Note: the PDK is modified. The flow below ran on IHP SG13G2 with a modified .lib file, in which the cells' delays, pin capacitances and power were randomly rescaled. The results are therefore not those of the original IHP SG13G2. The other PDK files (.lef, .gds, wire RC) are unchanged.

===== src/rtl/uart_pkg.sv =====
// Shared types and constants for the configurable UART blocks (uart_tx_cfg, uart_baud_tick).
package uart_pkg;

  localparam int UART_MIN_DATA_BITS = 5;
  localparam int UART_MAX_DATA_BITS = 9;
  localparam int UART_MIN_DIV       = 2;

  typedef enum logic [1:0] {
    NONE = 2'b00,
    EVEN = 2'b01,
    ODD  = 2'b10
  } parity_e;

  typedef enum logic [2:0] {
    IDLE,
    START,
    DATA,
    PARITY,
    STOP,
    TAIL,
    BREAK,
    MARK
  } tx_state_e;

  function automatic logic [3:0] clamp_data_bits(input logic [3:0] cfg, input int max_bits);
    if (int'(cfg) < UART_MIN_DATA_BITS) return 4'(UART_MIN_DATA_BITS);
    if (int'(cfg) > max_bits) return 4'(max_bits);
    return cfg;
  endfunction

endpackage


===== src/rtl/uart_baud_tick.sv =====
// Loadable bit-period timer: counts 0..div-1 and flags the last cycle of each bit.
// Shared between the TX and a future RX so it keeps its own copy of the divisor.
module uart_baud_tick #(
  parameter int DIV_WIDTH = 16
) (
  input  logic                 clk,
  input  logic                 rst_n,
  input  logic                 load,
  input  logic                 clear,
  input  logic                 en,
  input  logic [DIV_WIDTH-1:0] div_in,
  output logic                 bit_end
);

  localparam logic [DIV_WIDTH-1:0] ONE = DIV_WIDTH'(1);

  logic [DIV_WIDTH-1:0] div_q, div_d;
  logic [DIV_WIDTH-1:0] cnt_q, cnt_d;

  assign bit_end = en && !load && !clear && (cnt_q == div_q - ONE);

  always_comb begin
    // NOTE: every signal written here gets a default first, so no path leaves it unassigned (no latch).
    div_d = div_q;
    cnt_d = cnt_q;
    if (load) begin
      div_d = div_in;
      cnt_d = '0;
    end else if (clear) begin
      cnt_d = '0;
    end else if (en) begin
      cnt_d = bit_end ? '0 : cnt_q + ONE;
    end
  end

  // NOTE: sequential state uses non-blocking assignments so all flops update from pre-edge values.
  always_ff @(posedge clk or negedge rst_n) begin
    if (!rst_n) begin
      div_q <= '0;
      cnt_q <= '0;
    end else begin
      div_q <= div_d;
      cnt_q <= cnt_d;
    end
  end

endmodule


===== src/rtl/uart_tx_cfg.sv =====
// Runtime-configurable UART transmitter with ready/valid input and shadowed frame format.
// Optional line-break support is compiled in with `define UART_TX_BREAK_EN.
module uart_tx_cfg
  import uart_pkg::*;
#(
  parameter int DATA_WIDTH = 9,
  parameter int DIV_WIDTH  = 16
) (
  input  logic                  CLK,
  input  logic                  RSTN,
  input  logic [DIV_WIDTH-1:0]  baud_div,
  input  logic [3:0]            cfg_data_bits,
  input  logic [1:0]            cfg_parity,
  input  logic                  cfg_stop2,
  input  logic [DATA_WIDTH-1:0] din,
  input  logic                  tx_valid,
  output logic                  tx_ready,
  input  logic                  BREAK_REQ,
  output logic                  SERIAL_TX,
  output logic                  BUSY,
  output logic                  DONE
);

  localparam int MAX_BITS = (DATA_WIDTH > UART_MAX_DATA_BITS) ? UART_MAX_DATA_BITS : DATA_WIDTH;
  localparam logic [DIV_WIDTH-1:0] MIN_DIV = DIV_WIDTH'(UART_MIN_DIV);

  tx_state_e             state_q, state_d;
  logic [3:0]            idx_q, idx_d;
  logic [DATA_WIDTH-1:0] data_q, data_d;
  logic [3:0]            nbits_q, nbits_d;
  parity_e               parity_q, parity_d;
  logic                  stop2_q, stop2_d;
  logic                  par_bit_q, par_bit_d;
  logic                  tx_q, tx_d;
  logic                  ready_q, ready_d;
  logic                  busy_q, busy_d;
  logic                  done_q, done_d;

  logic                  accept, tick_load, tick_clear, tick_en, bit_end, break_req;
  logic [DIV_WIDTH-1:0]  div_clamped;
  logic [3:0]            cfg_bits_clamped;
  parity_e               cfg_parity_mode;
  logic [DATA_WIDTH-1:0] data_shift;

`ifdef UART_TX_BREAK_EN
  logic min_met_q, min_met_d;
  assign break_req = BREAK_REQ;
`else
  logic break_unused;
  assign break_req    = 1'b0;
  assign break_unused = BREAK_REQ;
`endif

  assign tick_en = (state_q != IDLE);

  uart_baud_tick #(.DIV_WIDTH(DIV_WIDTH)) u_tick (
    .clk     (CLK),
    .rst_n   (RSTN),
    .load    (tick_load),
    .clear   (tick_clear),
    .en      (tick_en),
    .div_in  (div_clamped),
    .bit_end (bit_end)
  );

  always_comb begin
    cfg_bits_clamped = clamp_data_bits(cfg_data_bits, MAX_BITS);
    cfg_parity_mode  = (cfg_parity == 2'b11) ? NONE : parity_e'(cfg_parity);
    div_clamped      = (baud_div < MIN_DIV) ? MIN_DIV : baud_div;
  end

  // Unused high data bits are masked at accept so the parity bit covers only transmitted bits.
  always_comb begin
    data_d    = data_q;
    nbits_d   = nbits_q;
    parity_d  = parity_q;
    stop2_d   = stop2_q;
    par_bit_d = par_bit_q;
    if (accept) begin
      data_d    = din & ~({DATA_WIDTH{1'b1}} << cfg_bits_clamped);
      nbits_d   = cfg_bits_clamped;
      parity_d  = cfg_parity_mode;
      stop2_d   = cfg_stop2;
      par_bit_d = (^data_d) ^ (cfg_parity_mode == ODD);
    end
  end

  always_comb begin
    state_d    = state_q;
    idx_d      = idx_q;
    accept     = 1'b0;
    tick_load  = 1'b0;
    tick_clear = 1'b0;
`ifdef UART_TX_BREAK_EN
    min_met_d  = min_met_q;
`endif
    case (state_q)
      IDLE: begin
        if (break_req) begin
          state_d   = BREAK;
          tick_load = 1'b1;
`ifdef UART_TX_BREAK_EN
          min_met_d = 1'b0;
`endif
        end else if (tx_valid) begin
          accept    = 1'b1;
          tick_load = 1'b1;
          idx_d     = '0;
          state_d   = START;
        end
      end
      START:  if (bit_end) state_d = DATA;
      DATA: begin
        if (bit_end) begin
          if (idx_q == nbits_q - 4'd1) begin
            idx_d   = '0;
            state_d = (parity_q == NONE) ? STOP : PARITY;
          end else begin
            idx_d = idx_q + 4'd1;
          end
        end
      end
      PARITY: if (bit_end) state_d = STOP;
      STOP: begin
        if (bit_end) begin
          if (stop2_q && (idx_q == 4'd0)) idx_d = 4'd1;
          else state_d = TAIL;
        end
      end
      // SERIAL_TX lags the state by one register; TAIL covers the last stop cycle on the line.
      TAIL:   state_d = IDLE;
`ifdef UART_TX_BREAK_EN
      BREAK: begin
        if (bit_end) min_met_d = 1'b1;
        if (!break_req && (min_met_q || bit_end)) begin
          state_d    = MARK;
          tick_clear = 1'b1;
        end
      end
      MARK:   if (bit_end) state_d = IDLE;
`endif
      default: state_d = IDLE;
    endcase
  end

  always_comb begin
    data_shift = data_q >> idx_q;
    case (state_q)
      START:   tx_d = 1'b0;
      DATA:    tx_d = data_shift[0];
      PARITY:  tx_d = par_bit_q;
`ifdef UART_TX_BREAK_EN
      BREAK:   tx_d = 1'b0;
`endif
      default: tx_d = 1'b1;
    endcase
    done_d  = (state_q == TAIL);
    ready_d = (state_d == IDLE);
    busy_d  = ~ready_d;
  end

  always_ff @(posedge CLK or negedge RSTN) begin
    if (!RSTN) begin
      state_q   <= IDLE;
      idx_q     <= '0;
      data_q    <= '0;
      nbits_q   <= '0;
      parity_q  <= NONE;
      stop2_q   <= 1'b0;
      par_bit_q <= 1'b0;
      tx_q      <= 1'b1;
      ready_q   <= 1'b1;
      busy_q    <= 1'b0;
      done_q    <= 1'b0;
`ifdef UART_TX_BREAK_EN
      min_met_q <= 1'b0;
`endif
    end else begin
      state_q   <= state_d;
      idx_q     <= idx_d;
      data_q    <= data_d;
      nbits_q   <= nbits_d;
      parity_q  <= parity_d;
      stop2_q   <= stop2_d;
      par_bit_q <= par_bit_d;
      tx_q      <= tx_d;
      ready_q   <= ready_d;
      busy_q    <= busy_d;
      done_q    <= done_d;
`ifdef UART_TX_BREAK_EN
      min_met_q <= min_met_d;
`endif
    end
  end

  assign SERIAL_TX = tx_q;
  assign tx_ready  = ready_q;
  assign BUSY      = busy_q;
  assign DONE      = done_q;

endmodule


===== config.mk =====
export PLATFORM = ihp-sg13g2
export DESIGN_NAME = uart_tx_cfg
export DESIGN_NICKNAME = d
export VERILOG_FILES = /design/src/rtl/uart_pkg.sv /design/src/rtl/uart_baud_tick.sv /design/src/rtl/uart_tx_cfg.sv
export SDC_FILE = /design/constraint.sdc
export NUM_CORES = 1
export LEC_CHECK = 0
export BUFFER_PORTS_ARGS = -buffer_cell sg13g2_buf_2
export CAP_MARGIN = 10
export CORE_MARGIN = 24
export CORE_UTILIZATION = 35
export DETAILED_ROUTE_END_ITERATION = 8
export HOLD_SLACK_MARGIN = 0.03
export LIB_FILES = /design/modified/sg13g2_stdcell_typ_1p20V_25C.lib
export SYNTH_ARGS = -nofsm -noshare
export SYNTH_HDL_FRONTEND = slang
export SYNTH_SLANG_ARGS = --single-unit

===== constraint.sdc =====
create_clock -name CLK -period 1.8 [get_ports CLK]
set_input_delay 0.45 -clock CLK [delete_from_list [all_inputs] [get_ports CLK]]
set_output_delay 0.45 -clock CLK [all_outputs]
set_load 0.02 [all_outputs]

===== ihp-sg13g2_excerpts/config.mk =====
# Some lines of ihp-sg13g2/config.mk
# The design's config.mk overrides what is set with ?=.
export DONT_USE_CELLS += \
sg13g2_lgcp_1 \
sg13g2_sighold \
sg13g2_slgcp_1 \
sg13g2_dfrbp_2
export CORE_MARGIN ?= 17.5
export PLACE_DENSITY ?= 0.65
export MIN_ROUTING_LAYER    ?= Metal2
export MAX_ROUTING_LAYER    ?= Metal5

===== ihp-sg13g2_excerpts/tech.lef =====
# Some lines of ihp-sg13g2/lef/sg13g2_tech.lef
LAYER Metal1
  TYPE ROUTING ;
  DIRECTION HORIZONTAL ;
  PITCH 0.42 ;
  WIDTH 0.16 ;
END Metal1
LAYER Metal2
  TYPE ROUTING ;
  DIRECTION VERTICAL ;
  PITCH 0.48 ;
  WIDTH 0.20 ;
END Metal2
LAYER Metal3
  TYPE ROUTING ;
  DIRECTION HORIZONTAL ;
  PITCH 0.42 ;
  WIDTH 0.20 ;
END Metal3
LAYER Metal4
  TYPE ROUTING ;
  DIRECTION VERTICAL ;
  PITCH 0.48 ;
  WIDTH 0.20 ;
END Metal4
LAYER Metal5
  TYPE ROUTING ;
  DIRECTION HORIZONTAL ;
  PITCH 0.42 ;
  WIDTH 0.20 ;
END Metal5
# Some lines of ihp-sg13g2/lef/sg13g2_stdcell.lef
SITE CoreSite
  CLASS CORE ;
  SIZE 0.48 BY 3.78 ;
END CoreSite

===== ihp-sg13g2_excerpts/setRC.tcl =====
# Some lines of ihp-sg13g2/setRC.tcl
# kohm/um and pF/um, for estimates until the routed wires are extracted.
set_layer_rc -layer Metal2 -resistance 2.53519E-03 -capacitance 1.69121E-04
set_layer_rc -layer Metal3 -resistance 1.54329E-03 -capacitance 1.82832E-04
set_layer_rc -layer Metal4 -resistance 6.31424E-04 -capacitance 1.66454E-04
set_layer_rc -layer Metal5 -resistance 6.84051E-04 -capacitance 8.57431E-05
set_wire_rc -signal -resistance 2.07259E-03 -capacitance 1.73072E-04
set_wire_rc -clock -resistance 2.48603E-03 -capacitance 1.44812E-04

===== ihp-sg13g2_excerpts/modified/cells.lib =====
/* modified .lib: these are not the original PDK's values */
/* Excerpt of the modified library that the flow read. Cells: for some kinds of gate, the type with
   the most instances after synthesis (run 1). Some cells of the worst setup path after synthesis
   (run 1) are included. Some of that path's arcs have their delay table, with only the index points
   near the path's slews and loads. Of an arc's conditions, only those that set its delay on the
   path are kept. The other tables are samples, cut to their first index points. Other cells,
   attributes and tables are omitted. */
/* /design/modified/sg13g2_stdcell_typ_1p20V_25C.lib (modified) */
library (sg13g2_stdcell_typ_1p20V_25C) {
  delay_model : table_lookup;
  capacitive_load_unit (1,pf);
  leakage_power_unit : "1pW";
  time_unit : "1ns";
  voltage_unit : "1V";
  input_threshold_pct_fall : 50;
  input_threshold_pct_rise : 50;
  nom_voltage : 1.2;
  output_threshold_pct_fall : 50;
  output_threshold_pct_rise : 50;
  slew_lower_threshold_pct_fall : 20;
  slew_lower_threshold_pct_rise : 20;
  slew_upper_threshold_pct_fall : 80;
  slew_upper_threshold_pct_rise : 80;
  power_lut_template (POWER_7x7ds1) {
    variable_1 : input_transition_time;
    variable_2 : total_output_net_capacitance;
  }
  lu_table_template (TIMING_DELAY_7x7ds1) {
    variable_1 : input_net_transition;
    variable_2 : total_output_net_capacitance;
  }
  power_lut_template (passive_POWER_7x1ds1) {
    variable_1 : input_transition_time;
  }
  cell (sg13g2_a21oi_1) {
    area : 9.072;
    cell_leakage_power : 157.978;
    pin (Y) {
      direction : "output";
      function : "!((A1*A2)+B1)";
      timing () {
        related_pin : "A1";
        timing_sense : negative_unate;
        timing_type : combinational;
        cell_rise (TIMING_DELAY_7x7ds1) {
          index_1 ("0.0186, 0.0966");
          index_2 ("0.001, 0.0234");
          values ( \
            "0.0487866, 0.185851", \
            "0.0755537, 0.219608" \
          );
        }
      }
    }
    pin (A1) {
      direction : "input";
      capacitance : 0.00310434;
      rise_capacitance : 0.0030755;
      fall_capacitance : 0.00313318;
    }
    pin (A2) {
      direction : "input";
      capacitance : 0.00314097;
      rise_capacitance : 0.00318869;
      fall_capacitance : 0.00309325;
    }
    pin (B1) {
      direction : "input";
      capacitance : 0.00296464;
      rise_capacitance : 0.00303726;
      fall_capacitance : 0.00289202;
    }
  }
  cell (sg13g2_and2_1) {
    area : 9.072;
    cell_leakage_power : 262.835;
    pin (X) {
      direction : "output";
      function : "(A*B)";
    }
    pin (A) {
      direction : "input";
      capacitance : 0.00325448;
      rise_capacitance : 0.00325679;
      fall_capacitance : 0.00325215;
    }
    pin (B) {
      direction : "input";
      capacitance : 0.00324623;
      rise_capacitance : 0.00331456;
      fall_capacitance : 0.00317791;
    }
  }
  cell (sg13g2_and4_1) {
    area : 14.5152;
    pin (X) {
      direction : "output";
      function : "(A*B*C*D)";
      timing () {
        related_pin : "D";
        timing_sense : positive_unate;
        timing_type : combinational;
        cell_rise (TIMING_DELAY_7x7ds1) {
          index_1 ("0.0966, 0.174, 0.3294, 0.6408");
          index_2 ("0.001, 0.0234");
          values ( \
            "0.117333, 0.175594", \
            "0.131703, 0.190695", \
            "0.153795, 0.214685", \
            "0.186794, 0.251075" \
          );
        }
      }
    }
    pin (A) {
      direction : "input";
      capacitance : 0.00303331;
      rise_capacitance : 0.00301619;
      fall_capacitance : 0.00305042;
    }
    pin (B) {
      direction : "input";
      capacitance : 0.00319461;
      rise_capacitance : 0.00323873;
      fall_capacitance : 0.00315048;
    }
    pin (C) {
      direction : "input";
      capacitance : 0.00318872;
      rise_capacitance : 0.00324476;
      fall_capacitance : 0.00313268;
    }
    pin (D) {
      direction : "input";
      capacitance : 0.00319891;
      rise_capacitance : 0.00326703;
      fall_capacitance : 0.00313078;
    }
  }
  cell (sg13g2_buf_1) {
    area : 7.2576;
    cell_leakage_power : 190.848;
    pin (X) {
      direction : "output";
      function : "A";
      timing () {
        related_pin : "A";
        timing_sense : positive_unate;
        timing_type : combinational;
        cell_rise (TIMING_DELAY_7x7ds1) {
          index_1 ("0.0186, 0.0966");
          index_2 ("0.001, 0.0234");
          values ( \
            "0.0432398, 0.100324", \
            "0.0721876, 0.129828" \
          );
        }
      }
    }
    pin (A) {
      direction : "input";
      capacitance : 0.00205968;
      rise_capacitance : 0.00208638;
      fall_capacitance : 0.00203299;
    }
  }
  cell (sg13g2_dfrbpq_1) {
    area : 48.9888;
    cell_leakage_power : 806.615;
    pin (Q) {
      direction : "output";
      function : "IQ";
      timing () {
        related_pin : "CLK";
        timing_sense : non_unate;
        timing_type : rising_edge;
        cell_rise (TIMING_DELAY_7x7ds1) {
          index_1 ("0.0186, 0.0966, 0.174");
          index_2 ("0.001, 0.0234");
          values ( \
            "0.167254, 0.237065", \
            "0.207455, 0.277881", \
            "0.234921, 0.305218" \
          );
        }
      }
    }
    pin (CLK) {
      direction : "input";
      capacitance : 0.00318513;
      rise_capacitance : 0.00341475;
      fall_capacitance : 0.00291724;
      internal_power () {
        rise_power (passive_POWER_7x1ds1) {
          index_1 ("0.0186, 0.0966");
          values ( \
            "0.00983165, 0.00948784" \
          );
        }
      }
    }
    pin (D) {
      direction : "input";
      capacitance : 0.00163256;
      rise_capacitance : 0.00162096;
      fall_capacitance : 0.00164418;
    }
    pin (RESET_B) {
      direction : "input";
      capacitance : 0.00584966;
      rise_capacitance : 0.00586108;
      fall_capacitance : 0.00584014;
    }
    ff (IQ,IQN) {
      clear : "RESET_B'";
      clocked_on : "CLK";
      next_state : "D";
    }
  }
  cell (sg13g2_inv_1) {
    area : 5.4432;
    cell_leakage_power : 104.585;
    pin (Y) {
      direction : "output";
      function : "!(A)";
      timing () {
        related_pin : "A";
        timing_sense : negative_unate;
        timing_type : combinational;
        cell_rise (TIMING_DELAY_7x7ds1) {
          index_1 ("0.0186, 0.0966, 0.174");
          index_2 ("0.001, 0.0234");
          values ( \
            "0.0199478, 0.08235", \
            "0.0386384, 0.123558", \
            "0.0479755, 0.156199" \
          );
        }
      }
    }
    pin (A) {
      direction : "input";
      capacitance : 0.00361299;
      rise_capacitance : 0.00367819;
      fall_capacitance : 0.00354779;
    }
  }
  cell (sg13g2_mux2_1) {
    area : 18.144;
    cell_leakage_power : 307.924;
    pin (X) {
      direction : "output";
      function : "(!S*A0)+(S*A1)";
      timing () {
        related_pin : "A0";
        timing_sense : positive_unate;
        timing_type : combinational;
        cell_rise (TIMING_DELAY_7x7ds1) {
          index_1 ("0.0186, 0.0966, 0.174");
          index_2 ("0.001, 0.0234, 0.039");
          values ( \
            "0.0816506, 0.154637, 0.200513", \
            "0.118354, 0.191684, 0.23766", \
            "0.14333, 0.217583, 0.263707" \
          );
        }
      }
      internal_power () {
        related_pin : "S";
        rise_power (POWER_7x7ds1) {
          index_1 ("0.0186, 0.0966");
          index_2 ("0.001, 0.0234, 0.039");
          values ( \
            "0.00508299, 0.00529613, 0.00531153", \
            "0.00503184, 0.00523417, 0.00526687" \
          );
        }
      }
    }
    pin (A0) {
      direction : "input";
      capacitance : 0.00375374;
      rise_capacitance : 0.00381106;
      fall_capacitance : 0.00369641;
    }
    pin (A1) {
      direction : "input";
      capacitance : 0.00389422;
      rise_capacitance : 0.00395132;
      fall_capacitance : 0.00383713;
    }
    pin (S) {
      direction : "input";
      capacitance : 0.00681792;
      rise_capacitance : 0.0068804;
      fall_capacitance : 0.00675544;
    }
  }
  cell (sg13g2_nand2_1) {
    area : 7.2576;
    cell_leakage_power : 124.306;
    pin (Y) {
      direction : "output";
      function : "!(A*B)";
    }
    pin (A) {
      direction : "input";
      capacitance : 0.00383829;
      rise_capacitance : 0.00389376;
      fall_capacitance : 0.00378281;
    }
    pin (B) {
      direction : "input";
      capacitance : 0.0039609;
      rise_capacitance : 0.00411772;
      fall_capacitance : 0.00380407;
    }
  }
  cell (sg13g2_nand4_1) {
    area : 10.8864;
    pin (Y) {
      direction : "output";
      function : "!(A*B*C*D)";
      timing () {
        related_pin : "C";
        timing_sense : negative_unate;
        timing_type : combinational;
        cell_fall (TIMING_DELAY_7x7ds1) {
          index_1 ("0.0186, 0.0966");
          index_2 ("0.001, 0.0234, 0.039");
          values ( \
            "0.0593923, 0.192835, 0.284716", \
            "0.07863, 0.215327, 0.30752" \
          );
        }
      }
    }
    pin (A) {
      direction : "input";
      capacitance : 0.00381847;
      rise_capacitance : 0.00386029;
      fall_capacitance : 0.00377664;
    }
    pin (B) {
      direction : "input";
      capacitance : 0.00400375;
      rise_capacitance : 0.00413228;
      fall_capacitance : 0.00387521;
    }
    pin (C) {
      direction : "input";
      capacitance : 0.00402866;
      rise_capacitance : 0.0041741;
      fall_capacitance : 0.00388323;
    }
    pin (D) {
      direction : "input";
      capacitance : 0.00398912;
      rise_capacitance : 0.00415129;
      fall_capacitance : 0.00382697;
    }
  }
  cell (sg13g2_nor2_1) {
    area : 7.2576;
    cell_leakage_power : 177.456;
    pin (Y) {
      direction : "output";
      function : "!(A+B)";
      timing () {
        related_pin : "B";
        timing_sense : negative_unate;
        timing_type : combinational;
        cell_rise (TIMING_DELAY_7x7ds1) {
          index_1 ("0.0186, 0.0966");
          index_2 ("0.001, 0.0234");
          values ( \
            "0.0241017, 0.114161", \
            "0.0396564, 0.138168" \
          );
        }
      }
    }
    pin (A) {
      direction : "input";
      capacitance : 0.00395288;
      rise_capacitance : 0.00391583;
      fall_capacitance : 0.00398993;
    }
    pin (B) {
      direction : "input";
      capacitance : 0.00379478;
      rise_capacitance : 0.0038906;
      fall_capacitance : 0.00369894;
    }
  }
  cell (sg13g2_o21ai_1) {
    area : 9.072;
    cell_leakage_power : 159.566;
    pin (Y) {
      direction : "output";
      function : "!((A1+A2)*B1)";
      timing () {
        related_pin : "A1";
        timing_sense : negative_unate;
        timing_type : combinational;
        cell_rise (TIMING_DELAY_7x7ds1) {
          index_1 ("0.0186, 0.0966, 0.174");
          index_2 ("0.001, 0.0234");
          values ( \
            "0.043447, 0.145358", \
            "0.0619764, 0.166421", \
            "0.0740246, 0.184447" \
          );
        }
      }
    }
    pin (A1) {
      direction : "input";
      capacitance : 0.00482132;
      rise_capacitance : 0.00495378;
      fall_capacitance : 0.00468886;
    }
    pin (A2) {
      direction : "input";
      capacitance : 0.00477706;
      rise_capacitance : 0.00504438;
      fall_capacitance : 0.00450973;
    }
    pin (B1) {
      direction : "input";
      capacitance : 0.00458977;
      rise_capacitance : 0.00471846;
      fall_capacitance : 0.00446109;
    }
  }
  cell (sg13g2_or2_1) {
    area : 9.072;
    cell_leakage_power : 137.874;
    pin (X) {
      direction : "output";
      function : "(A+B)";
    }
    pin (A) {
      direction : "input";
      capacitance : 0.00313531;
      rise_capacitance : 0.00312331;
      fall_capacitance : 0.0031473;
    }
    pin (B) {
      direction : "input";
      capacitance : 0.00291734;
      rise_capacitance : 0.00298318;
      fall_capacitance : 0.00285149;
    }
  }
  cell (sg13g2_or4_1) {
    area : 14.5152;
    pin (X) {
      direction : "output";
      function : "(A+B+C+D)";
      timing () {
        related_pin : "D";
        timing_sense : positive_unate;
        timing_type : combinational;
        cell_rise (TIMING_DELAY_7x7ds1) {
          index_1 ("0.0186, 0.0966");
          index_2 ("0.001, 0.0234");
          values ( \
            "0.0379343, 0.0817661", \
            "0.0624, 0.106843" \
          );
        }
      }
    }
    pin (A) {
      direction : "input";
      capacitance : 0.00328657;
      rise_capacitance : 0.0033033;
      fall_capacitance : 0.00326984;
    }
    pin (B) {
      direction : "input";
      capacitance : 0.00317138;
      rise_capacitance : 0.00321596;
      fall_capacitance : 0.00312682;
    }
    pin (C) {
      direction : "input";
      capacitance : 0.00312978;
      rise_capacitance : 0.00319452;
      fall_capacitance : 0.00306504;
    }
    pin (D) {
      direction : "input";
      capacitance : 0.00302551;
      rise_capacitance : 0.00315794;
      fall_capacitance : 0.00289307;
    }
  }
  cell (sg13g2_xnor2_1) {
    area : 14.5152;
    cell_leakage_power : 202.558;
    pin (Y) {
      direction : "output";
      function : "!(A^B)";
      internal_power () {
        related_pin : "B";
        rise_power (POWER_7x7ds1) {
          index_1 ("0.0186, 0.0966, 0.174");
          index_2 ("0.001, 0.0234, 0.039");
          values ( \
            "0.0047728, 0.00475296, 0.00464468", \
            "0.00457048, 0.00466507, 0.00464209", \
            "0.00457383, 0.00467344, 0.00464044" \
          );
        }
      }
    }
    pin (A) {
      direction : "input";
      capacitance : 0.00742076;
      rise_capacitance : 0.00746457;
      fall_capacitance : 0.00737695;
    }
    pin (B) {
      direction : "input";
      capacitance : 0.00671657;
      rise_capacitance : 0.00674469;
      fall_capacitance : 0.00668845;
    }
  }
  cell (sg13g2_xor2_1) {
    area : 14.5152;
    pin (X) {
      direction : "output";
      function : "(A^B)";
      timing () {
        related_pin : "B";
        timing_sense : positive_unate;
        timing_type : combinational;
        when : "!A";
        cell_fall (TIMING_DELAY_7x7ds1) {
          index_1 ("0.0186, 0.0966, 0.174");
          index_2 ("0.001, 0.0234");
          values ( \
            "0.0558655, 0.0978944", \
            "0.0774028, 0.120428", \
            "0.0920688, 0.136177" \
          );
        }
      }
    }
    pin (A) {
      direction : "input";
      capacitance : 0.00758376;
      rise_capacitance : 0.00767402;
      fall_capacitance : 0.00749348;
    }
    pin (B) {
      direction : "input";
      capacitance : 0.00677901;
      rise_capacitance : 0.00688614;
      fall_capacitance : 0.00667187;
    }
  }
}

Results with the modified .lib:
# Use of the excerpt's cells after synthesis (run 1)
[synth_cell_usage] cell="dfrbpq_1" count=60 area_um2=2939.3
[synth_cell_usage] cell="nor2_1" count=31 area_um2=225.0
[synth_cell_usage] cell="buf_1" count=29 area_um2=210.5
[synth_cell_usage] cell="mux2_1" count=26 area_um2=471.7
[synth_cell_usage] cell="xnor2_1" count=25 area_um2=362.9
[synth_cell_usage] cell="nand2_1" count=25 area_um2=181.4
[synth_cell_usage] cell="o21ai_1" count=22 area_um2=199.6
[synth_cell_usage] cell="inv_1" count=14 area_um2=76.2
[synth_cell_usage] cell="nand4_1" count=13 area_um2=141.5
[synth_cell_usage] cell="xor2_1" count=11 area_um2=159.7
[synth_cell_usage] cell="a21oi_1" count=10 area_um2=90.7
[synth_cell_usage] cell="and2_1" count=10 area_um2=90.7
[synth_cell_usage] cell="and4_1" count=6 area_um2=87.1
[synth_cell_usage] cell="or2_1" count=4 area_um2=36.3
[synth_cell_usage] cell="or4_1" count=2 area_um2=29.0
[synth_cell_usage] cell="types not in the excerpt (17)" count=105 area_um2=1209.9
[synth_cell_usage] cell="all cells" count=393 area_um2=6511.6

# Worst setup path after synthesis (run 1), arc by arc
# Ideal clock, no wire load.
[synth_launch] path_kind="input -> register" port_arrival_ns=0.4500
[synth_path_arcs] cell="buf_1" arc="A to X" edges="rise to rise" input_slew_ns=0.0000 load_cap_pF=0.0172 cell_delay_ns=0.0776 t_out_ns=0.5276
[synth_path_arcs] cell="or4_1" arc="D to X" edges="rise to rise" input_slew_ns=0.0686 load_cap_pF=0.0139 cell_delay_ns=0.0792 t_out_ns=0.6068
[synth_path_arcs] cell="nand4_1" arc="C to Y" edges="rise to fall" input_slew_ns=0.0464 load_cap_pF=0.0143 cell_delay_ns=0.1463 t_out_ns=0.7531
[synth_path_arcs] cell="nor3_1" arc="B to Y" edges="fall to rise" input_slew_ns=0.1454 load_cap_pF=0.0266 cell_delay_ns=0.2335 t_out_ns=0.9866
[synth_path_arcs] cell="and4_1" arc="D to X" edges="rise to rise" input_slew_ns=0.2473 load_cap_pF=0.0109 cell_delay_ns=0.1685 t_out_ns=1.1551
[synth_path_arcs] cell="nand2_1" arc="B to Y" edges="rise to fall" input_slew_ns=0.0496 load_cap_pF=0.0067 cell_delay_ns=0.0522 t_out_ns=1.2073
[synth_path_arcs] cell="xor2_1" arc="B to X" edges="fall to fall" input_slew_ns=0.0484 load_cap_pF=0.0037 cell_delay_ns=0.0692 t_out_ns=1.2766
[synth_path_arcs] cell="nor2_1" arc="B to Y" edges="fall to rise" input_slew_ns=0.0340 load_cap_pF=0.0016 cell_delay_ns=0.0297 t_out_ns=1.3063
[synth_capture] t_arrival_ns=1.3063 required_ns=1.6748 slack_ns=0.3685

Results with the modified .lib:
==> results of run 1 <==
cell families (layout without fill, tap and decap cells):
| family | Yosys count | in the layout | synth area share [%] |
|---|---|---|---|
| AO/OA/AOI/OAI | 54 | 54 | 8.69 |
| XOR/XNOR | 36 | 36 | 8.02 |
| AND/OR/NAND/NOR | 162 | 162 | 23.5 |
| buffers and inverters | 53 | 101 | 6.27 |
| flip-flops | 60 | 60 | 45.1 |
| multiplexers | 28 | 28 | 8.41 |
path summary, 6_finish.rpt:
kind	start	to	slack, ns	cells after the start
max in group asynchronous	RSTN	u_tick.div_q[0]$_DFFE_PN0P_	0.96	3
worst max register to register	u_tick.div_q[5]$_DFFE_PN0P_	u_tick.cnt_q[6]$_DFFE_PN0P_	0.22	8
worst min-delay path	data_q[8]$_DFFE_PN0P_	data_q[8]$_DFFE_PN0P_	0.28	2
worst max-delay path	u_tick.div_q[5]$_DFFE_PN0P_	u_tick.cnt_q[6]$_DFFE_PN0P_	0.22	8
min in group asynchronous	RSTN	u_tick.cnt_q[9]$_DFFE_PN0P_	0.38	1
worst min register to register	data_q[8]$_DFFE_PN0P_	data_q[8]$_DFFE_PN0P_	0.28	2
layout make-up:
class | count | area (sq um)
Inverter | 14 | 76.2
Timing Repair Buffer | 66 | 564
Clock buffer | 21 | 450
Multi-Input combinational cell | 280 | 3160
Sequential cell | 60 | 2940
Fill cell | 1133 | 10800
state kept, by name, indices dropped and copies added, names as in the netlist:
signal and count:
SERIAL_TX 1, state_q 3, data_q 9, stop2_q 1, DONE 1, u_tick.div_q 16, par_bit_q 1, tx_ready 1
u_tick.cnt_q 16, parity_q 2, BUSY 1, nbits_q 4, idx_q 4
cells in the mapped netlist, drive strengths merged:
master  number  area [sq um]
mux2        26           472
nor2b       12           109
nand2b      11          99.8
o21ai       22           200
nor3         9          88.9
or3          2          25.4
nand3       12           109
nor2        31           225
nand4       13           142
and3         6          76.2
and2        10          90.7
nor4        13           152
or2          4          36.3
inv         14          76.2
buf         39           332
nand2       25           181
or4          2          29.0
a221oi       6          87.1
a22oi        8          86.8
and4         6          87.1
a21o         8           102
nand3b       6          76.2
mux4         2          76.2
xor2        11           160
dfrbpq      60          2940
xnor2       25           363
a21oi       10          90.7
power groups by stage:
stage | Clock, mW | Combinational [mW] | Sequential [mW]
floorplan | 0 | 0.0279 | 1.59
global placement | 0 | 0.0856 | 1.59
detailed placement | 0 | 0.0873 | 1.59
CTS | 1.07 | 0.0874 | 1.58
global route | 1.14 | 0.0962 | 1.58
finish | 1.05 | 0.0866 | 1.58
layer usage:
| layer | routed length (microns) | up-vias |
|---|---|---|
| Metal4 | 216 | 0 |
| Metal5 | 0 | - |
| Metal1 | - | 1505 |
| Metal3 | 4770 | 45 |
| Metal2 | 6080 | 1244 |
per-stage QoR:
stage | setup WS, ns | hold WS, ns | instance area [sq um]
3_3_place_gp | 0.208 | 0.268 | 6740
3_5_place_dp | 0.188 | 0.274 | 6740
5_1_grt | 0.0359 | 0.293 | 7190
2_1_floorplan | 0.369 | 0.261 | 6510
4_1_cts | 0.170 | 0.282 | 7190
6_report | 0.220 | 0.281 | 7190
critical path, cell delays in order (launching register included):
cell and delay [ns]:
dfrbpq_1 0.27, nor4_2 0.19, nand4_1 0.15, a21o_1 0.15, a22oi_1 0.18, nand4_1 0.14, o21ai_1 0.22, buf_1 0.13
nor2_1 0.03
==> impl_metrics.json, run 1 <==
{
  "status": "complete, but fails checks",
  "violations": "fanout limit",
  "switchingPower_uw": 442,
  "grt_antenna_before_repair": 0,
  "cellInternalPower_mw": 2.27,
  "gr-max-usage-layer": "Metal2",
  "path_clk_slew_ns": 0.03,
  "total_power_mw": 2.71,
  "ios": 40,
  "crit_path_end_kind": "register",
  "place.gp.congestion": 0.500,
  "grt_max_degree": 17,
  "sw_frac_of_total_pct": 16.3,
  "layoutNonFillerInstCount": 441,
  "cts_made_buffers": 17,
  "area_delta_synth_final_pct": 10.5,
  "layout_commonest_cell": "dfrbpq_1",
  "synth_seq_area_share_pct": 45.1,
  "drive_gt1_share_pct": 14.1,
  "drtAntennaViolNets": 0,
  "grt_pass1_vias": 2860,
  "wl_per_cell_microns": 25.1,
  "cts_tree": "built",
  "p_seq_share_pct": 58.2,
  "dpl.cell_count": 420,
  "mostFrequentLayoutCells": "60 x dfrbpq_1, 38 x buf_2, 31 x nor2_1, 27 x buf_1, 26 x mux2_1",
  "startpoint_type": "register",
  "coreArea_sq_um": 18000,
  "tightestPinTransition_ns": 0.357,
  "grtUsagemetal2_pct": 12.4,
  "ir_drop_mv": 4.96,
  "drt_pass1_iterations": 4,
  "drv_slew": 0,
  "use_metal3_pct": 7.04,
  "cts.sinks": 60,
  "synth_cells": 393,
  "max_freq_mhz": 633,
  "post-dp-hpwl_mm": 8.88,
  "synth_area_sq_um": 6510,
  "grt_use_metal4_pct": 0,
  "fin_util_pct": 39.9,
  "viasPerCell": 6.34,
  "grt_first_pass_wirelength_mm": 18.3,
  "worstPathMaxFanout": 7,
  "power_density_nw_per_um2": 377,
  "ys_ff_latch": 60,
  "cts_setup_buffers": 0,
  "comb_power_share_pct": 3.2,
  "initial_core_util_pct": 36.1,
  "fin_setup_tns_ns": 0,
  "clkPwrFrac_pct": 38.7,
  "grt_usage_pct": 4.71,
  "crit_required_ns": 1.95,
  "finalClockSkew_ns": 0.00346,
  "cp.arrival_ns": 1.73,
  "vias": 2794,
  "drv_fanout": 1,
  "final_nets": 475,
  "ys.warnings.count": 1,
  "timing.final.crit_share_pct": 87.8,
  "rsz0062_at_grt": "no",
  "htree_levels": 4,
  "nWellTaps": 0,
  "core.rowCount": 35,
  "p_leak_nw": 1200,
  "antenna_cells": 0,
  "overflow": 0,
  "io_buffers": 38,
  "hold_buffers": 0,
  "path_class": "register to register",
  "avgSynthCellArea_sq_um": 16.6,
  "slew_headroom_pct": 85.7,
  "yosys.cell_types.count": 32,
  "drt_iter0_markers": 273,
  "cts_resized": 0,
  "maxCapViolations": 0,
  "setup_viol": 0,
  "dieArea_sq_um": 34000,
  "holdCritPathClass": "register to register",
  "drt-total-wl_mm": 11.1,
  "fin_crit_ns": 1.58,
  "clock_path_buffers": 2,
  "clk_latency_ns": 0.27,
  "cts-root-buf": "buf_4",
  "finalHoldViolations": 0,
  "route.detailed.drc": 0,
  "die_width_microns": 184,
  "fp.dieH_microns": 184,
  "synth_fp_nets": 429
}
(Power assumes the default switching activity.)
==> run 2: changes to the inputs <==
--- a/config.mk
+++ b/config.mk
@@ -12,6 +12,7 @@
 export DETAILED_ROUTE_END_ITERATION = 8
 export HOLD_SLACK_MARGIN = 0.03
 export LIB_FILES = /design/modified/sg13g2_stdcell_typ_1p20V_25C.lib
+export SETUP_SLACK_MARGIN = 0.3
 export SYNTH_ARGS = -nofsm -noshare
 export SYNTH_HDL_FRONTEND = slang
 export SYNTH_SLANG_ARGS = --single-unit
Results with the modified .lib:
==> run 2 against run 1 <==
  * Hold slack about the same
  * Sequential power about the same
  * Clock-buffer cell count unchanged
  * The run still ends with fanout limit unresolved
  * Global-route usage about the same
  * Largest cell class unchanged
  * Highest routed layer unchanged
  * Sequential share of layout area down 0.68 points
==> impl_metrics.json, run 2 (same netlist as run 1, synthesis figures left out) <==
{
  "dpl.cell_count": 420,
  "dieArea_sq_um": 34000,
  "tightestPinTransition_ns": 0.230,
  "path_clk_slew_ns": 0.03,
  "cts_tree": "built",
  "metal3_length_mm": 4.82,
  "area_delta_synth_final_pct": 12.7,
  "fp.dieH_microns": 184,
  "drt-total-wl_mm": 11.3,
  "r2r_start": "u_tick.div_q[7]$_DFFE_PN0P_",
  "grt_antenna_before_repair": 0,
  "status": "complete, but fails checks",
  "path_class": "register to register",
  "overflow": 0,
  "top_regs": "u_tick.cnt_q (16), u_tick.div_q (16), data_q (9)",
  "grt_max_degree": 17,
  "die_width_microns": 184,
  "grt_usage_pct": 4.73,
  "clock_path_buffers": 2,
  "route.detailed.drc": 0,
  "grt_first_pass_wirelength_mm": 18.4,
  "drt_iter0_markers": 262,
  "cts.sinks": 60,
  "drv_slew": 0,
  "ir_drop_mv": 5.01,
  "crit_required_ns": 1.94,
  "placed_area_sq_um": 6740,
  "setup.worst_path.start": "u_tick.div_q[7]$_DFFE_PN0P_",
  "cts-root-buf": "buf_4",
  "wl_per_cell_microns": 25.0,
  "hp-start": "data_q[8]$_DFFE_PN0P_",
  "hold_buffers": 0,
  "clk_latency_ns": 0.27,
  "post-dp-hpwl_mm": 8.88,
  "finalClockSkew_ns": 0.00330,
  "viasPerCell": 6.35,
  "cts_made_buffers": 17,
  "rsz0062_at_grt": "no",
  "metal2Wirelength_mm": 6.35,
  "fin_crit_ns": 1.39,
  "layout_commonest_cell": "dfrbpq_1",
  "max_freq_mhz": 720,
  "fillers": 1134,
  "drive_gt1_share_pct": 16.6,
  "drt_pass1_iterations": 4,
  "io_buffers": 38,
  "ios": 40,
  "drv_fanout": 1,
  "power_density_nw_per_um2": 370,
  "holdCritPathClass": "register to register",
  "drtAntennaViolNets": 0,
  "startpoint_type": "register",
  "route.metal4.wl_microns": 153,
  "mostFrequentLayoutCells": "55 x dfrbpq_1, 41 x buf_2, 34 x buf_1, 31 x nor2_1, 26 x mux2_1",
  "crit_path_end_kind": "register",
  "slew_headroom_pct": 90.8,
  "p_leak_nw": 1180,
  "violations": "fanout limit",
  "nWellTaps": 0,
  "grt_pass1_vias": 2866,
  "setup_viol": 0,
  "worstPathMaxFanout": 4,
  "antenna_cells": 0,
  "final_nets": 487,
  "fin_area_sq_um": 7340,
  "vias": 2875,
  "finalHoldViolations": 0,
  "layoutNonFillerInstCount": 453,
  "htree_levels": 4,
  "timing.final.crit_share_pct": 77.2,
  "fin_setup_tns_ns": 0,
  "core.rowCount": 35,
  "maxCapViolations": 0,
  "place.gp.congestion": 0.500,
  "coreArea_sq_um": 18000,
  "initial_core_util_pct": 36.1,
  "cp.arrival_ns": 1.53
}
run 2: final timing paths:
path                            slack (ns)  cells after the start                          end
worst max-delay path                  0.41                      8         idx_q[0]$_DFFE_PN0P_
worst min-delay path                  0.28                      2        data_q[8]$_DFFE_PN0P_
worst max register to register        0.41                      8         idx_q[0]$_DFFE_PN0P_
worst min register to register        0.28                      2        data_q[8]$_DFFE_PN0P_
max in group asynchronous             0.95                      3  u_tick.div_q[0]$_DFFE_PN0P_
min in group asynchronous             0.38                      1  u_tick.cnt_q[9]$_DFFE_PN0P_
run 2: report_power, final:
part | switching (mW) | internal [mW]
logic | 0.0556 | 0.0309
clock network | 0.388 | 0.662
registers | 0 | 1.58
run 2: worst max-delay path: stages, from the launching register on:
cell and delay, ns:
dfrbpq_1 0.23, nor4_2 0.15, buf_1 0.10, nand4_1 0.14, nand4_1 0.07, nand3_1 0.11
and3_1 0.08, a21oi_1 0.17, mux2_1 0.21
run 2: stage by stage:
stage	utilization, %	hold slack [ns]	power [mW]	setup slack [ns]
2_1_floorplan	-	0.261	1.62	0.369
3_3_place_gp	37.4	0.268	1.68	0.208
3_5_place_dp	37.4	0.274	1.68	0.188
4_1_cts	40.1	0.282	2.74	0.311
5_1_grt	40.7	0.293	2.81	0.305
6_report	40.7	0.281	2.72	0.411
run 2: cell type report:
class	count	area (sq um)	share of cell area, %
clock buffer	21	450	6.13
timing repair buffer	78	671	9.15
sequential	60	2950	40.2
multi-input combinational	280	3190	43.5
inverter	14	76.2	1.04
run 2: metal layers:
metal / global-route usage, % / vias up / share of wire [%]
Metal1: - / 1531 / -
Metal2: 12.5 / 1302 / 56
Metal3: 7.03 / 42 / 43
Metal4: 0.0133 / 0 / 1.4
Metal5: 0 / - / 0
run 2: timing repair:
item                       CTS  global route
pin swaps                    3             5
gates resized for setup      2             8
setup endpoints to repair   22            26
setup buffers                3             9
==> run 3: changes to the inputs <==
--- a/config.mk
+++ b/config.mk
@@ -5,6 +5,7 @@
 export SDC_FILE = /design/constraint.sdc
 export NUM_CORES = 1
 export LEC_CHECK = 0
+export ABC_AREA = 1
 export BUFFER_PORTS_ARGS = -buffer_cell sg13g2_buf_2
 export CAP_MARGIN = 10
 export CORE_MARGIN = 24
==> constraint.sdc (replaced) <==
create_clock -name CLK -period 1.2 [get_ports CLK]
set_input_delay 0.3 -clock CLK [delete_from_list [all_inputs] [get_ports CLK]]
set_output_delay 0.3 -clock CLK [all_outputs]
set_load 0.02 [all_outputs]
Results with the modified .lib:
==> run 3 against run 2 <==
  * The flow finishes with violations (fanout limit, setup timing)
  * Largest cell class unchanged
  * Synthesized area down 2.2%
  * Hold slack worse by 0.11 ns
  * Maximum frequency down 11%
  * Sequential share of layout area down 5.6 points
  * Critical path type unchanged
  * Combinational power rose to 24 times the previous value
  * Sequential power up 130%
  * Critical endpoint is now u_tick.cnt_q[8]$_DFFE_PN0P_
  * Setup slack worse by 0.77 ns
  * Wire length up 11%
  * Clock power up 67%
==> impl_metrics.json, run 3 <==
{
  "status": "complete, but fails checks",
  "violations": "fanout limit, setup timing",
  "yosys-top-cells-count": "65 x nand2_1, 62 x nor2_1, 60 x dfrbpq_1",
  "cp_num_buf_inv": 5,
  "die_width_microns": 183,
  "drt_iter0_markers": 148,
  "grt_first_pass_wirelength_mm": 20.0,
  "grt_use_metal4_pct": 0,
  "setup_viol": 25,
  "top_regs": "u_tick.cnt_q (16), u_tick.div_q (16), data_q (9)",
  "path_class": "register to register",
  "synth_most_common_cell": "nand2_1",
  "use_metal3_pct": 8.60,
  "grtUsagemetal2_pct": 12.5,
  "power_density_nw_per_um2": 868,
  "netlist.area_leader.share_pct": 46.2,
  "initial_core_util_pct": 35.8,
  "area_delta_synth_final_pct": 34.3,
  "fillers": 1051,
  "drv_slew": 0,
  "finalClockSkew_ns": 0.00361,
  "post-dp-hpwl_mm": 9.48,
  "drive_gt1_share_pct": 26.8,
  "synthFlopType": "dfrbpq_1",
  "max_freq_mhz": 642,
  "clock_path_buffers": 2,
  "final_nets": 624,
  "cp.arrival_ns": 1.70,
  "mostFrequentLayoutCells": "84 x buf_1, 52 x dfrbpq_1, 52 x nand2_1, 52 x buf_2, 51 x nor2_1",
  "path_delay_family": "simple AND/OR/NAND/NOR gates",
  "synth_cells": 437,
  "cts.sinks": 60,
  "nWellTaps": 0,
  "critPathSlowestCell": "dfrbpq_2",
  "slew_headroom_pct": 91.8,
  "drtAntennaViolNets": 0,
  "ios": 40,
  "wl_per_cell_microns": 20.8,
  "timing.final.crit_share_pct": 130,
  "p_leak_nw": 1070,
  "grt_antenna_before_repair": 0,
  "cts_tree": "built",
  "fin_crit_ns": 1.56,
  "hold_buffers": 0,
  "drt_pass1_iterations": 4,
  "tightestPinTransition_ns": 0.205,
  "coreArea_sq_um": 17800,
  "overflow": 0,
  "synth_fp_nets": 473,
  "synthTopCellsByArea": "dfrbpq_1 46%, nand2_1 7.4%, nor2_1 7.1%",
  "finalHoldViolations": 0,
  "cts_made_buffers": 17,
  "path_clk_slew_ns": 0.03,
  "holdCritPathClass": "input pin to register",
  "vias": 3213,
  "core.rowCount": 35,
  "synth_top_cell_by_area": "dfrbpq_1",
  "crit_required_ns": 1.34,
  "startpoint_type": "register",
  "drv_fanout": 1,
  "cpPeakStageDelay_ns": 0.21,
  "synth_seq_area_share_pct": 46.2,
  "route.detailed.drc": 0,
  "grt_max_degree": 17,
  "fin_setup_tns_ns": -8.34,
  "rsz0062_at_grt": "yes",
  "crit_path_end_kind": "register",
  "grt_usage_pct": 5.16,
  "gr-max-usage-layer": "Metal2",
  "drt-total-wl_mm": 12.5,
  "layout_commonest_cell": "buf_1",
  "ys_ff_latch": 60,
  "viasPerCell": 5.35,
  "antenna_cells": 0,
  "htree_levels": 4,
  "avgSynthCellArea_sq_um": 14.6,
  "ys.warnings.count": 1,
  "clk_latency_ns": 0.27,
  "maxCapViolations": 0,
  "worstPathMaxFanout": 8,
  "ir_drop_mv": 15.6,
  "dieArea_sq_um": 33400,
  "grt_pass1_vias": 3433,
  "yosys.cell_types.count": 28,
  "fp.dieH_microns": 183,
  "place.gp.congestion": 0.544,
  "path_cells": "nor2_2 -> nand4_1 -> nor3_2 -> nand3_1 -> buf_8 -> nor3_2 -> nand3_1 -> buf_4 -> xor2_1 -> xnor2_1 -> nand3_1 -> buf_4 -> nor2_2 -> nor2_2 -> inv_4 -> buf_8 -> nor3_2",
  "synth_area_sq_um": 6370,
  "cts-root-buf": "buf_4",
  "fin_ws_ns": -0.357,
  "io_buffers": 38,
  "pre_cts_ws_ns": -0.342
}
run 3: cell count changes in the layout (fill, tap and decap cells not counted), sizes merged, moves of 15 or more:
cell   change
buf       +81
inv       +45
mux2      -15
nand2     +40
nor2      +36
nor3      +22
run 3: through the flow:
stage	util, %	instances	hold slack, ns	instance area, sq um	power, mW
global placement	41.4	552	0.283	7360	5.40
global route	48.1	601	0.144	8550	7.85
finish	48.1	601	0.173	8550	7.43
floorplan	-	437	0.267	6410	4.81
CTS	46.3	594	0.153	8230	7.32
detailed placement	41.4	552	0.286	7360	5.47
run 3: report_power, final:
group,internal [mW],switching (mW)
clock,1.09,0.658
combinational,0.827,1.22
sequential,3.29,0.342
total,5.20,2.22
run 3: final timing paths:
| kind | startpoint | endpoint | slack [ns] | cells past startpoint |
|---|---|---|---|---|
| min reg2reg | data_q[6]$_DFFE_PN0P_ | data_q[6]$_DFFE_PN0P_ | 0.29 | 2 |
| max reg2reg | u_tick.div_q[1]$_DFFE_PN0P_ | u_tick.cnt_q[8]$_DFFE_PN0P_ | -0.36 | 17 |
| max | u_tick.div_q[1]$_DFFE_PN0P_ | u_tick.cnt_q[8]$_DFFE_PN0P_ | -0.36 | 17 |
| max in group asynchronous | RSTN | u_tick.div_q[4]$_DFFE_PN0P_ | 0.58 | 3 |
| min | baud_div[0] | u_tick.div_q[0]$_DFFE_PN0P_ | 0.17 | 3 |
| min in group asynchronous | RSTN | data_q[7]$_DFFE_PN0P_ | 0.28 | 1 |
run 3: worst min-delay path, cell delays in order:
cell	delay, ns
buf_2	0.05
nand3_1	0.03
o21ai_1	0.02
run 3: kinds of logic (layout without fill, tap and decap cells):
logic type,Yosys count,count (layout),share of synthesized area (%)
compound gates,45,45,6.64
xor+xnor,34,34,7.75
buf+inv,75,239,7.61
flops,60,60,46.2
mux,11,11,3.13
simple gates,212,212,28.7
run 3: repair_timing:
action,in CTS,in global routing
endpoints found under the hold margin,0,0
gates resized for setup,47,43
pin swaps,13,9
setup buffers,10,7
endpoints found under the setup margin,59,59
run 3: area by class of cell:
type	count	area, sq um	area share [%]
Multi-Input combinational cell	302	3080	36.0
Sequential cell	60	2950	34.5
Timing Repair Buffer	148	1640	19.2
Clock buffer	32	530	6.19
Inverter	59	356	4.16
run 3: metal layers:
| metal | vias to the layer above | wire length (microns) |
|---|---|---|
| Metal2 | 1396 | 6760 |
| Metal3 | 50 | 5540 |
| Metal5 | - | 6 |
| Metal4 | 2 | 216 |
| Metal1 | 1765 | - |
